==> src/rtl/mat_host_sequencer_if.sv <==
// rtl/mat_host_sequencer_if.sv - job control, operand/result streams and controller command bus
interface mat_host_sequencer_if #(
    parameter int DW = 16
);
    logic          START;
    logic          BUSY;
    logic          DONE;
    logic          IN_VALID;
    logic          IN_READY;
    logic [DW-1:0] IN_DATA;
    logic          CTRL_EN;
    logic          CTRL_WRITE;
    logic          CTRL_LOAD;
    logic [2:0]    CTRL_IDX;
    logic [3:0]    CTRL_REG_SELECT;
    logic [DW-1:0] CTRL_DATA_IN;
    logic [DW-1:0] CTRL_DATA_OUT;
    logic          OUT_VALID;
    logic          OUT_READY;
    logic [DW-1:0] OUT_DATA;
    logic          OUT_LAST;

    modport master (
        input  START, IN_VALID, IN_DATA, CTRL_DATA_OUT, OUT_READY,
        output BUSY, DONE, IN_READY, CTRL_EN, CTRL_WRITE, CTRL_LOAD, CTRL_IDX,
               CTRL_REG_SELECT, CTRL_DATA_IN, OUT_VALID, OUT_DATA, OUT_LAST
    );

    modport slave (
        output START, IN_VALID, IN_DATA, CTRL_DATA_OUT, OUT_READY,
        input  BUSY, DONE, IN_READY, CTRL_EN, CTRL_WRITE, CTRL_LOAD, CTRL_IDX,
               CTRL_REG_SELECT, CTRL_DATA_IN, OUT_VALID, OUT_DATA, OUT_LAST
    );
endinterface

==> src/rtl/mat_host_sequencer.sv <==
// rtl/mat_host_sequencer.sv - streams 128 operands into the 8x8 array, loads, computes, reads back 64 results
module mat_host_sequencer #(
    parameter int DW             = 16,
    parameter int COMPUTE_CYCLES = 24
) (
    input  logic                 CLK,
    input  logic                 RST,
    mat_host_sequencer_if.master bus
);
    typedef enum logic [2:0] {
        IDLE, WR, LOAD, COMP, RD_ISSUE, RD_WAIT, RD_OUT, FIN
    } state_t;

    localparam logic [7:0] CC_LAST = 8'(COMPUTE_CYCLES - 1);

    state_t        state, state_nx;
    logic [6:0]    k, k_nx;
    logic [3:0]    lcnt, lcnt_nx;
    logic [7:0]    ccnt, ccnt_nx;
    logic [5:0]    j, j_nx, j_inc;
    logic          en_r, wr_r, ld_r, en_nx, wr_nx, ld_nx;
    logic [2:0]    idx_r, idx_nx;
    logic [3:0]    rs_r, rs_nx;
    logic [DW-1:0] din_r, din_nx;
    logic [DW-1:0] out_data_r;
    logic          out_last_r;
    logic          in_hs;

    assign in_hs = (state == WR) && bus.IN_VALID;
    assign j_inc = j + 6'd1;

    // The *_nx command is what the controller sees next cycle; every CTRL_* pin is a flop.
    always_comb begin
        state_nx = state;
        k_nx     = k;
        lcnt_nx  = lcnt;
        ccnt_nx  = ccnt;
        j_nx     = j;
        en_nx    = 1'b0;
        wr_nx    = 1'b0;
        ld_nx    = 1'b0;
        idx_nx   = 3'd0;
        rs_nx    = 4'd0;
        din_nx   = '0;
        case (state)
            IDLE: begin
                if (bus.START) begin
                    state_nx = WR;
                    k_nx     = 7'd0;
                    lcnt_nx  = 4'd0;
                    ccnt_nx  = 8'd0;
                    j_nx     = 6'd0;
                end
            end
            WR: begin
                if (in_hs) begin
                    en_nx  = 1'b1;
                    wr_nx  = 1'b1;
                    rs_nx  = k[6:3];
                    idx_nx = k[2:0];
                    din_nx = bus.IN_DATA;
                    if (k == 7'd127) begin
                        state_nx = LOAD;
                    end else begin
                        k_nx = k + 7'd1;
                    end
                end
            end
            // First LOAD cycle still shows the last write on the pins, hence 9 cycles for 8 loads.
            LOAD: begin
                en_nx = 1'b1;
                if (lcnt == 4'd8) begin
                    state_nx = COMP;
                end else begin
                    ld_nx   = 1'b1;
                    lcnt_nx = lcnt + 4'd1;
                end
            end
            COMP: begin
                en_nx = 1'b1;
                if (ccnt == CC_LAST) begin
                    state_nx = RD_ISSUE;
                    wr_nx    = 1'b1;
                    ld_nx    = 1'b1;
                    rs_nx    = {1'b0, j[5:3]};
                    idx_nx   = j[2:0];
                end else begin
                    ccnt_nx = ccnt + 8'd1;
                end
            end
            RD_ISSUE: state_nx = RD_WAIT;
            RD_WAIT:  state_nx = RD_OUT;
            RD_OUT: begin
                if (bus.OUT_READY) begin
                    if (j == 6'd63) begin
                        state_nx = FIN;
                    end else begin
                        state_nx = RD_ISSUE;
                        j_nx     = j_inc;
                        en_nx    = 1'b1;
                        wr_nx    = 1'b1;
                        ld_nx    = 1'b1;
                        rs_nx    = {1'b0, j_inc[5:3]};
                        idx_nx   = j_inc[2:0];
                    end
                end
            end
            FIN:     state_nx = IDLE;
            default: state_nx = IDLE;
        endcase
    end

    always_ff @(posedge CLK or negedge RST) begin
        if (!RST) begin
            state      <= IDLE;
            k          <= 7'd0;
            lcnt       <= 4'd0;
            ccnt       <= 8'd0;
            j          <= 6'd0;
            en_r       <= 1'b0;
            wr_r       <= 1'b0;
            ld_r       <= 1'b0;
            idx_r      <= 3'd0;
            rs_r       <= 4'd0;
            din_r      <= '0;
            out_data_r <= '0;
            out_last_r <= 1'b0;
        end else begin
            state <= state_nx;
            k     <= k_nx;
            lcnt  <= lcnt_nx;
            ccnt  <= ccnt_nx;
            j     <= j_nx;
            en_r  <= en_nx;
            wr_r  <= wr_nx;
            ld_r  <= ld_nx;
            idx_r <= idx_nx;
            rs_r  <= rs_nx;
            din_r <= din_nx;
            if (state == RD_WAIT) begin
                out_data_r <= bus.CTRL_DATA_OUT;
                out_last_r <= (j == 6'd63);
            end
        end
    end

    assign bus.BUSY            = (state != IDLE) && (state != FIN);
    assign bus.DONE            = (state == FIN);
    assign bus.IN_READY        = (state == WR);
    assign bus.OUT_VALID       = (state == RD_OUT);
    assign bus.OUT_DATA        = out_data_r;
    assign bus.OUT_LAST        = out_last_r;
    assign bus.CTRL_EN         = en_r;
    assign bus.CTRL_WRITE      = wr_r;
    assign bus.CTRL_LOAD       = ld_r;
    assign bus.CTRL_IDX        = idx_r;
    assign bus.CTRL_REG_SELECT = rs_r;
    assign bus.CTRL_DATA_IN    = din_r;
endmodule

==> src/flat_wrapper.sv <==
// flat-port wrapper written by rule: the top's interface ports become plain ports
module mat_host_sequencer_flat 
#(
    parameter int DW             = 16,
    parameter int COMPUTE_CYCLES = 24
)
  (CLK, RST, bus_START, bus_IN_VALID, bus_IN_DATA, bus_CTRL_DATA_OUT, bus_OUT_READY, bus_BUSY, bus_DONE, bus_IN_READY, bus_CTRL_EN, bus_CTRL_WRITE, bus_CTRL_LOAD, bus_CTRL_IDX, bus_CTRL_REG_SELECT, bus_CTRL_DATA_IN, bus_OUT_VALID, bus_OUT_DATA, bus_OUT_LAST);
  mat_host_sequencer_if #(.DW(DW)) bus_i ();
  input  logic CLK;
  input  logic RST;
  input wire logic [$bits(bus_i.START)-1:0] bus_START;
  input wire logic [$bits(bus_i.IN_VALID)-1:0] bus_IN_VALID;
  input wire logic [$bits(bus_i.IN_DATA)-1:0] bus_IN_DATA;
  input wire logic [$bits(bus_i.CTRL_DATA_OUT)-1:0] bus_CTRL_DATA_OUT;
  input wire logic [$bits(bus_i.OUT_READY)-1:0] bus_OUT_READY;
  output wire logic [$bits(bus_i.BUSY)-1:0] bus_BUSY;
  output wire logic [$bits(bus_i.DONE)-1:0] bus_DONE;
  output wire logic [$bits(bus_i.IN_READY)-1:0] bus_IN_READY;
  output wire logic [$bits(bus_i.CTRL_EN)-1:0] bus_CTRL_EN;
  output wire logic [$bits(bus_i.CTRL_WRITE)-1:0] bus_CTRL_WRITE;
  output wire logic [$bits(bus_i.CTRL_LOAD)-1:0] bus_CTRL_LOAD;
  output wire logic [$bits(bus_i.CTRL_IDX)-1:0] bus_CTRL_IDX;
  output wire logic [$bits(bus_i.CTRL_REG_SELECT)-1:0] bus_CTRL_REG_SELECT;
  output wire logic [$bits(bus_i.CTRL_DATA_IN)-1:0] bus_CTRL_DATA_IN;
  output wire logic [$bits(bus_i.OUT_VALID)-1:0] bus_OUT_VALID;
  output wire logic [$bits(bus_i.OUT_DATA)-1:0] bus_OUT_DATA;
  output wire logic [$bits(bus_i.OUT_LAST)-1:0] bus_OUT_LAST;
  assign bus_i.START = bus_START;
  assign bus_i.IN_VALID = bus_IN_VALID;
  assign bus_i.IN_DATA = bus_IN_DATA;
  assign bus_i.CTRL_DATA_OUT = bus_CTRL_DATA_OUT;
  assign bus_i.OUT_READY = bus_OUT_READY;
  assign bus_BUSY = bus_i.BUSY;
  assign bus_DONE = bus_i.DONE;
  assign bus_IN_READY = bus_i.IN_READY;
  assign bus_CTRL_EN = bus_i.CTRL_EN;
  assign bus_CTRL_WRITE = bus_i.CTRL_WRITE;
  assign bus_CTRL_LOAD = bus_i.CTRL_LOAD;
  assign bus_CTRL_IDX = bus_i.CTRL_IDX;
  assign bus_CTRL_REG_SELECT = bus_i.CTRL_REG_SELECT;
  assign bus_CTRL_DATA_IN = bus_i.CTRL_DATA_IN;
  assign bus_OUT_VALID = bus_i.OUT_VALID;
  assign bus_OUT_DATA = bus_i.OUT_DATA;
  assign bus_OUT_LAST = bus_i.OUT_LAST;
  mat_host_sequencer #(.DW(DW), .COMPUTE_CYCLES(COMPUTE_CYCLES)) u_core (.CLK(CLK), .RST(RST), .bus(bus_i));
endmodule
==> config.mk <==
export PLATFORM = asap7
export DESIGN_NAME = mat_host_sequencer_flat
export DESIGN_NICKNAME = d
export VERILOG_FILES = /design/src/rtl/mat_host_sequencer_if.sv /design/src/rtl/mat_host_sequencer.sv /design/src/flat_wrapper.sv
export SDC_FILE = /design/constraint.sdc
export NUM_CORES = 1
export LEC_CHECK = 0
export ABC_AREA = 1
export CAP_MARGIN = 40
export CORE_MARGIN = 1.2
export CORE_UTILIZATION = 40
export CORNER = TC
export DETAILED_ROUTE_END_ITERATION = 7
export DONT_BUFFER_PORTS = 1
export GPL_TIMING_DRIVEN = 0
export PLACE_DENSITY = 0.68
export SYNTH_ARGS = -nofsm -noshare
export SYNTH_HDL_FRONTEND = slang
export SYNTH_SLANG_ARGS = --single-unit
==> constraint.sdc <==
# times in ps, capacitances in fF
create_clock -name CLK -period 390 [get_ports CLK]
set_input_delay 19.5 -clock CLK [delete_from_list [all_inputs] [get_ports CLK]]
set_output_delay 19.5 -clock CLK [all_outputs]
set_load 5 [all_outputs]
==> run_results.csv, run 1 <==
group,metric,value,unit
run_status,outcome,"finished, final reports clean",
timing,slew_headroom,49.0,%
critical_path,r2r_slack,84,ps
synth,synth_seq_cells,71,
detailed_routing,dr.pass1.iters,4,
critical_path,worst-path-max-fanout,10,
power,leakagePower,48.7,nW
synth,synth.area.top_cells,"DFFASRHQNx1, NAND2x1, INVx1",
clock_tree,post-cts-setup-buffer-count,0,
finish,syn2layout_area_growth,26.5,%
timing,slew_viol_final,0,
synth,netlist_instances,399,
placement,finalWeightedCongestion,0.577,
timing,post-route-period-util,81.7,%
finish,num_antenna_cells,0,
die,std_cell_rows,43,
finish,fin_nets,621,
power,power_per_cell_area,12400,mW/mm^2
die,core-area,138,sq um
detailed_routing,drt.antenna.violating_nets,0,
detailed_routing,finalWirelength,1.10,mm
timing,rsz0062_at_grt,"false",
detailed_routing,routed-wl-m3,557,um
placement,hpwl,772,um
clock_tree,cts.path.max_buffers,2,
die,die-height,14.3,um
synth,yosysWarnings,1,
synth,yosysTopAreaCell,"DFFASRHQNx1",
critical_path,crit_type,"reg -> out",
detailed_routing,m4_length,81,um
detailed_routing,via_count,4006,
synth,ys_seq_area_share,47.3,%
clock_tree,clock_sinks,71,
global_routing,busiest_layer,"M2",
critical_path,crit_end,"bus_IN_READY",
timing,setup_violations,0,
placement,io_buffer_count,0,
synth,synth_common_cells,"INVx1, DFFASRHQNx1, NAND2x1",
critical_path,cp_top_family,"buffers and inverters",
synth,synth.most_common_cell,"INVx1",
global_routing,grt_pass1_vias,3957,
timing,worst_pin_slew,163,ps
critical_path,max_stage_delay,92,ps
critical_path,r2r_start,"u_core.state[0]",
job,max-cap-violations,0,
global_routing,grt_util_m3,13.7,%
detailed_routing,drc_errors,0,
global_routing,groute.usage.overall,6.78,%
detailed_routing,wl_per_cell,1.63,um
synth,synth_ff_type,"DFFASRHQNx1",
clock_tree,htreeDepth,3,
synth,yosysTopAreaCellShare,47.3,%
die,die_w,14.3,um
critical_path,path_cells,"INVx4 > AND3x4 > BUFx3 > BUFx2",
critical_path,slowest_stage,"DFFASRHQNx1",
clock_tree,cts_hold_buf,103,
clock_tree,cts.reportedPaths.clkPinSlew,22,ps
die,die-area,205,sq um
global_routing,grt_pass1_wl,1.84,mm
critical_path,worst_ep_arrival_time,299,ps
timing,hold_viol,0,
die,start_util,41.3,%
synth,synthesis.area,56.9,sq um
die,ios,84,
synth,synth_cell_types,32,
detailed_routing,viasPerCell,5.94,
placement,dpl_cell_area,62.5,sq um
clock_tree,cts_tree,"built",
global_routing,grt_use_m2,14.8,%
global_routing,grt_start_max_net_pins,72,
global_routing,grt_use_m4,1.59,%
timing,final.setup.tns,0,ps
global_routing,overflow,0,
clock_tree,clk-insertion-delay-late,62,ps
finish,design_area,72.0,sq um
timing,clock_skew,3.56,ps
clock_tree,cts_buffers,9,
synth,async_reset_ff_share,100,%
synth,syn_area_per_cell,0.143,sq um
finish,drive_gt1_share,29.6,%
critical_path,start_kind,"register",
detailed_routing,m2_length,406,um
timing,max_freq,3140,MHz
detailed_routing,drtIter0Drc,61,
clock_tree,cts-root-buf,"BUFx4",
critical_path,crit_path_end_kind,"primary output",
critical_path,crit_buf_inv,3,
critical_path,startpoint,"u_core.state[0]",
critical_path,crit_cells,4,
timing,min_period,318,ps
power,vdd_drop_max,0.00351,V
critical_path,cp.required,371,ps
worst_hold_path,min_path_type,"in -> reg",
critical_path,r2r_end,"u_core.bus.CTRL_DATA_IN[10]",
critical_path,reg2reg_depth,6,
finish,nFillCells,648,
==> worst register-to-register path, stage delays in order, from the launching register on <==
cell and delay [ps]:
DFFASRHQNx1 92, INVx4 27, AND3x4 37, BUFx3 30, BUFx2 49, AND3x1 35
BUFx2 19
==> worst min-delay path by stage <==
stage	depth (start not counted)	to	start	slack [ps]
3_3_place_gp	0	u_core.bus.OUT_DATA[4]	RST	-0.2
5_1_grt	4	u_core.bus.CTRL_DATA_IN[9]	bus_IN_DATA[9]	0.9
3_5_place_dp	0	u_core.bus.OUT_DATA[4]	RST	-0.3
4_1_cts	4	u_core.bus.CTRL_DATA_IN[11]	bus_IN_DATA[11]	2
6_report	4	u_core.bus.CTRL_DATA_IN[13]	bus_IN_DATA[13]	4
2_1_floorplan	0	u_core.bus.CTRL_DATA_IN[0]	RST	-2
==> sequential cells by signal, indices dropped and copies added (netlist names) <==
name and cells:
u_core.bus.CTRL_WRITE 1, u_core.bus.CTRL_IDX 3, u_core.bus.CTRL_DATA_IN 16, u_core.bus.OUT_DATA 16, u_core.k 7, u_core.lcnt 4
u_core.bus.CTRL_EN 1, u_core.bus.CTRL_REG_SELECT 4, u_core.bus.OUT_LAST 1, u_core.state 3, u_core.bus.CTRL_LOAD 1, u_core.ccnt 8
u_core.j 6
==> per-stage QoR <==
stage	hold slack (ps)	instances	power, mW	setup WS (ps)	utilization, %
after floorplan	-1.66	469	0.659	115	-
after global placement	-0.165	555	0.696	94.9	45.3
after detailed placement	-0.330	555	0.702	89.0	45.3
after CTS	2.35	673	0.893	71.8	52.1
after global routing	0.893	674	0.923	61.4	52.2
final	4.44	674	0.890	71.5	52.2
==> area by class of cell <==
type	count	area, sq um	share of cell area (%)
sequential	71	26.9	37.4
clock buffer	13	1.55	2.15
buffer	11	1.01	1.40
tie	71	3.11	4.31
tap	86	2.51	3.48
inverter	83	3.86	5.37
multi-input combinational	233	25.1	34.9
timing repair buffer	104	7.79	10.8
clock inverter	2	0.160	0.223
==> per-layer routing <==
layer / vias to the layer above / part of all wire [%]
M3: 234 / 51
M6: 0 / 0
M4: 56 / 7.4
M2: 2172 / 37
M1: 1544 / -
M7: - / 0
M5: 0 / 5.1
==> power breakdown <==
| group | leakage, nW | switching [mW] | internal, mW |
|---|---|---|---|
| combinational | 36.0 | 0.329 | 0.166 |
| clock | 2.11 | 0.0725 | 0.0738 |
| sequential | 10.6 | 0.0348 | 0.214 |
| total | 48.7 | 0.436 | 0.454 |
==> cells in the final DEF (no fill, tap or decap), types with 2 or more instances in the layout <==
master,count
AND3x1,27
AO21x1,22
AOI22x1,6
BUFx2,108
AND3x4,2
NOR2x1,31
BUFx6f,2
OAI21x1,25
NAND2x1,47
NOR2x2,8
AOI21x1,7
INVx2,2
DFFASRHQNx1,71
OA21x2,6
OR3x1,5
NAND3x1,17
BUFx4,9
AND2x2,5
INVx3,2
BUFx8,4
OAI22x1,4
BUFx3,4
INVx1,76
TIEHIx1,71
INVx4,5
XOR2x2,5
NAND2x2,9
==> cells by family after synthesis <==
family	synth area share (%)
AO/OA/AOI/OAI	14.1
flip-flops	47.3
AND/OR/NAND/NOR	28.3
other	0.0768
buffers and inverters	8.55
XOR/XNOR	1.69
(Power assumes the default switching activity.)
==> run 2: changes to the inputs <==
PLACE_DENSITY = 0.7   (was 0.68)
clock period = 270 ps   (was 390 ps; I/O delays follow)
==> run 2 against run 1 <==
Effect of this change:
- the run now ends with negative setup slack unresolved
- routed wire length grew 11%
- first-iteration DRC count grew 44%
- non-clock buffer count is 49 higher
- count of clock-buffer cells in the layout is 2 lower
- total power grew 55%
- clock skew is 1.1 ps higher
- clock power is 42% higher
- critical path depth increased by 4
- sequential power up 40%
- setup slack lost 78 ps
==> run_results.csv, run 2 (synthesis gave the netlist of run 1 again) <==
group,metric,value,unit
run_status,outcome,"finished, violations left",
run_status,violations,"negative setup slack",
die,start_util,41.3,%
worst_hold_path,worstHoldStart,"bus_CTRL_DATA_OUT[1]",
die,core-area,138,sq um
global_routing,grt_use_m2,15.0,%
die,ios,84,
critical_path,max_stage_delay,77,ps
finish,num_antenna_cells,0,
finish,final_common_cell,"BUFx2",
job,max-cap-violations,0,
global_routing,grt_pass1_vias,4146,
power,leakagePower,55.6,nW
finish,final_cell_mix,"BUFx2, INVx1, DFFASRHQNx1, TIEHIx1, NAND2x1",
global_routing,grt_pass1_wl,1.98,mm
critical_path,worst_ep_arrival_time,322,ps
global_routing,grt_start_max_net_pins,72,
die,std_cell_rows,43,
critical_path,crit_path_end_kind,"register",
timing,clock_skew,4.65,ps
critical_path,cp.required,316,ps
placement,hpwl,780,um
die,die-height,14.3,um
critical_path,start_kind,"register",
detailed_routing,drtIter0Drc,88,
detailed_routing,dr.pass1.iters,4,
critical_path,crit_top_cell,"NAND2x2",
timing,post-route-period-util,102,%
placement,dpl_cell_area,62.6,sq um
detailed_routing,drt.antenna.violating_nets,0,
power,power_per_cell_area,17900,mW/mm^2
placement,finalWeightedCongestion,0.549,
die,die_w,14.3,um
clock_tree,cts.path.max_buffers,2,
finish,design_area,77.0,sq um
timing,slew_viol_final,0,
detailed_routing,viasPerCell,5.94,
timing,holdWs,3.70,ps
clock_tree,cts-root-buf,"BUFx4",
timing,rsz0062_at_grt,"true",
worst_hold_path,min_path_type,"in -> reg",
timing,max_freq,3620,MHz
timing,slew_headroom,52.9,%
critical_path,r2r_start,"u_core.state[0]",
timing,min_period,276,ps
detailed_routing,via_count,4304,
critical_path,startpoint,"u_core.state[0]",
global_routing,groute.usage.overall,7.29,%
power,vdd_drop_max,0.00738,V
timing,setup_violations,10,
detailed_routing,m4_length,109,um
clock_tree,cts_tree,"built",
critical_path,path_cells,"BUFx6f > NAND2x2 > NOR2x2 > NAND2x2 > NAND2x2 > NOR2x2 > NAND3x1 > NAND2x2",
clock_tree,clk-insertion-delay-late,64,ps
critical_path,worst-path-max-fanout,8,
clock_tree,clock_sinks,71,
clock_tree,htreeDepth,3,
global_routing,overflow,0,
clock_tree,cts.reportedPaths.clkPinSlew,24,ps
detailed_routing,finalWirelength,1.22,mm
detailed_routing,m2_length,411,um
critical_path,crit_type,"reg -> reg",
finish,fin_nets,670,
timing,worst_pin_slew,151,ps
placement,io_buffer_count,0,
clock_tree,cts_buffers,9,
detailed_routing,drc_errors,0,
global_routing,grt_util_m3,15.5,%
timing,finalWorstSetupSlack,-6.01,ps
detailed_routing,wl_per_cell,1.69,um
timing,hold_viol,0,
finish,syn2layout_area_growth,35.2,%
critical_path,slowest_stage,"DFFASRHQNx1",
global_routing,busiest_layer,"M3",
detailed_routing,routed-wl-m3,633,um
die,die-area,205,sq um
global_routing,grt_use_m4,2.01,%
finish,drive_gt1_share,36.1,%
## run 2: final timing paths
kind / to / slack (ps) / depth (start not counted)
min in group asynchronous: u_core.bus.OUT_DATA[0] / 4 / 4
min: u_core.bus.OUT_DATA[1] / 4 / 4
max in group asynchronous: u_core.ccnt[5] / 212 / 4
max reg2reg: u_core.state[1] / -6 / 8
max: u_core.state[1] / -6 / 8
min reg2reg: u_core.ccnt[6] / 60 / 1
## run 2: repair_timing
item                                    4_1_cts  5_1_grt
setup buffers                                13       13
endpoints found under the hold margin       124        5
pin swaps                                    13        6
gates cloned                                  0        0
endpoints found under the setup margin       44       27
hold buffers                                119        8
## run 2: stage by stage
step	util (%)	total power, mW	setup TNS (ps)	worst slack [ps]	instances
after floorplan	-	0.960	-30.4	-5.21	469
after global placement	45.4	1.01	-612	-27.9	555
after detailed placement	45.4	1.02	-707	-31.1	555
after CTS	54.4	1.34	-31.5	-5.92	703
after global routing	55.8	1.43	-168	-13.3	724
final	55.8	1.38	-31.7	-6.01	724
## run 2: cell type report
cell class | instances | area (sq um)
tap | 86 | 2.51
inverter | 83 | 3.94
sequential | 71 | 26.9
fill | 623 | 60.9
multi-input combinational | 233 | 25.5
tie | 71 | 3.11
buffer | 11 | 1.37
clock buffer | 11 | 1.20
clock inverter | 5 | 0.496
timing repair buffer | 153 | 11.9
## run 2: report_power, final
part	internal (mW)	switching [mW]	total (mW)
Combinational	0.306	0.517	0.823
Clock	0.0900	0.118	0.208
Sequential	0.309	0.0402	0.349
Total	0.705	0.675	1.38
## run 2: critical path: cells and delay by family, from the launching register on
family	cells	cell delay, ps
AND/OR/NAND/NOR	7	149
buffers and inverters	1	30
flip-flops	1	77
## run 2: layer usage
layer / vias up / share of wire (%)
M1: 1641 / -
M2: 2329 / 34
M3: 269 / 52
M4: 61 / 8.9
M5: 4 / 5.5
M6: 0 / 0
M7: - / 0
==> run 3: changes to the inputs <==
PLACE_DENSITY = 0.68   (was 0.7)
clock period = 300 ps   (was 270 ps; I/O delays follow)
==> run 3 against run 2 <==
Effect of this change:
- the flow now finishes without violations
- combinational power is 20% lower
- critical path depth decreased by 4
- critical endpoint is now bus_IN_READY
- global-route usage fell by 0.33 points
- die area did not move
- sequential share of layout area up 1.6 points
==> run_results.csv, run 3 (synthesis gave the netlist of run 1 again) <==
group,metric,value,unit
clock_tree,cts.path.max_buffers,2,
detailed_routing,wl_per_cell,1.67,um
placement,io_buffer_count,0,
detailed_routing,m2_length,408,um
global_routing,overflow,0,
die,die-height,14.3,um
timing,post-route-period-util,96.4,%
detailed_routing,via_count,4197,
worst_hold_path,min_path_type,"in -> async",
critical_path,path_cells,"INVx4 > AND3x4 > BUFx3 > BUFx2",
finish,fin_nets,642,
critical_path,slowest_stage,"DFFASRHQNx1",
critical_path,cp.required,285,ps
power,leakagePower,50.3,nW
detailed_routing,finalWirelength,1.16,mm
detailed_routing,drtIter0Drc,72,
global_routing,grt_start_max_net_pins,72,
placement,hpwl,772,um
placement,place_inst,555,
finish,nFillCells,648,
timing,clock_skew,3.95,ps
power,vdd_drop_max,0.00465,V
timing,worst_pin_slew,137,ps
global_routing,grt_pass1_vias,4039,
detailed_routing,drt.antenna.violating_nets,0,
finish,fin_cells,695,
detailed_routing,dr.pass1.iters,4,
clock_tree,clk-insertion-delay-late,63,ps
critical_path,r2r_slack,14,ps
finish,multi_input_area,25.1,sq um
die,die_w,14.3,um
job,max-cap-violations,0,
timing,min_period,289,ps
finish,final_common_cell,"BUFx2",
power,swShare,48.9,%
timing,slew_viol_final,0,
timing,hold_viol,0,
critical_path,worst-path-max-fanout,10,
global_routing,grt_util_m3,14.6,%
detailed_routing,routed-wl-m3,594,um
critical_path,r2r_start,"u_core.state[1]",
die,core-area,138,sq um
critical_path,worst_ep_arrival_time,274,ps
power,seqPwrFrac,27.2,%
timing,slew_headroom,57.2,%
global_routing,grt_pass1_wl,1.88,mm
die,start_util,41.3,%
power,p_clk_share,16.3,%
finish,final_cell_mix,"BUFx2, INVx1, DFFASRHQNx1, TIEHIx1, NAND2x1",
clock_tree,cts-root-buf,"BUFx4",
critical_path,crit_type,"reg -> out",
die,die-area,205,sq um
clock_tree,clock_sinks,71,
global_routing,grt_use_m4,1.44,%
placement,finalWeightedCongestion,0.577,
finish,seqCellArea,26.9,sq um
finish,fin_util,53.3,%
run_status,outcome,"finished, final reports clean",
clock_tree,htreeDepth,3,
timing,setup_violations,0,
clock_tree,cts_buffers,9,
power,intPower,598,uW
critical_path,start_kind,"register",
global_routing,busiest_layer,"M3",
finish,num_antenna_cells,0,
detailed_routing,m4_length,94,um
die,std_cell_rows,43,
critical_path,crit_path_end_kind,"primary output",
clock_tree,cts.reportedPaths.clkPinSlew,22,ps
timing,rsz0062_at_grt,"false",
power,power_per_cell_area,15900,mW/mm^2
global_routing,groute.usage.overall,6.96,%
power,combinationalPowerShare,56.5,%
global_routing,grt_use_m2,14.5,%
detailed_routing,viasPerCell,6.04,
detailed_routing,drc_errors,0,
die,ios,84,
clock_tree,cts_tree,"built",
critical_path,max_stage_delay,74,ps
critical_path,startpoint,"u_core.state[0]",
finish,syn2layout_area_growth,29.2,%
finish,drive_gt1_share,32.0,%
power,p_sw,572,uW
timing,max_freq,3460,MHz
run 3: repair_timing:
action / 4_1_cts / 5_1_grt
hold buffers: 115 / 8
setup buffers: 2 / 0
hold endpoints to repair: 124 / 10
setup endpoints to repair: 4 / 0
run 3: routing by layer:
layer / up-vias / share of wire (%)
M3: 254 / 51
M6: 0 / 0
M4: 63 / 8.1
M2: 2292 / 35
M7: - / 0
M1: 1586 / -
M5: 2 / 5.6
run 3: final timing paths:
check                                                  end  cells after the start
worst max-delay path                          bus_IN_READY                      4
worst max register to register              u_core.ccnt[6]                      7
worst min register to register              u_core.ccnt[6]                      1
min in group CLK                    u_core.bus.OUT_DATA[2]                      4
max in group asynchronous       u_core.bus.CTRL_DATA_IN[4]                      4
worst min-delay path                u_core.bus.OUT_DATA[5]                      4
run 3: layout make-up:
cell class                      instances  share of cell area (%)
Buffer                                 11                    1.37
Timing Repair Buffer                  125                    12.7
Sequential cell                        71                    36.6
Multi-Input combinational cell        233                    34.1
Clock inverter                          2                   0.218
Tap cell                               86                    3.41
Inverter                               83                    5.25
Clock buffer                           13                    2.10
Tie cell                               71                    4.22
run 3: critical path, delay by kind of cell, from the launching register on:
kind	cells	cell delay [ps]
AND/OR/NAND/NOR	1	35
buffers and inverters	3	97
flip-flops	1	74
run 3: power by group through the flow:
| stage | sequential [mW] | clock [mW] | combinational (mW) |
|---|---|---|---|
| after floorplan | 0.325 | 0 | 0.533 |
| after global placement | 0.328 | 0 | 0.577 |
| after detailed placement | 0.330 | 0 | 0.583 |
| after CTS | 0.318 | 0.194 | 0.657 |
| after global routing | 0.322 | 0.202 | 0.687 |
| final | 0.318 | 0.191 | 0.661 |
run 3: metrics by stage:
step                      TNS, ps  total power [mW]  hold WS [ps]  instance area [sq um]  setup WS, ps
after CTS                       0              1.17         -12.5                   73.0          11.7
after detailed placement    -1.28             0.912         -4.83                   62.5        -0.962
after global routing            0              1.21         0.375                   73.6          1.75
final                           0              1.17          1.37                   73.6          10.8
after floorplan                 0             0.857         -6.16                   60.0          24.8
after global placement          0             0.905         -4.66                   62.5          4.93
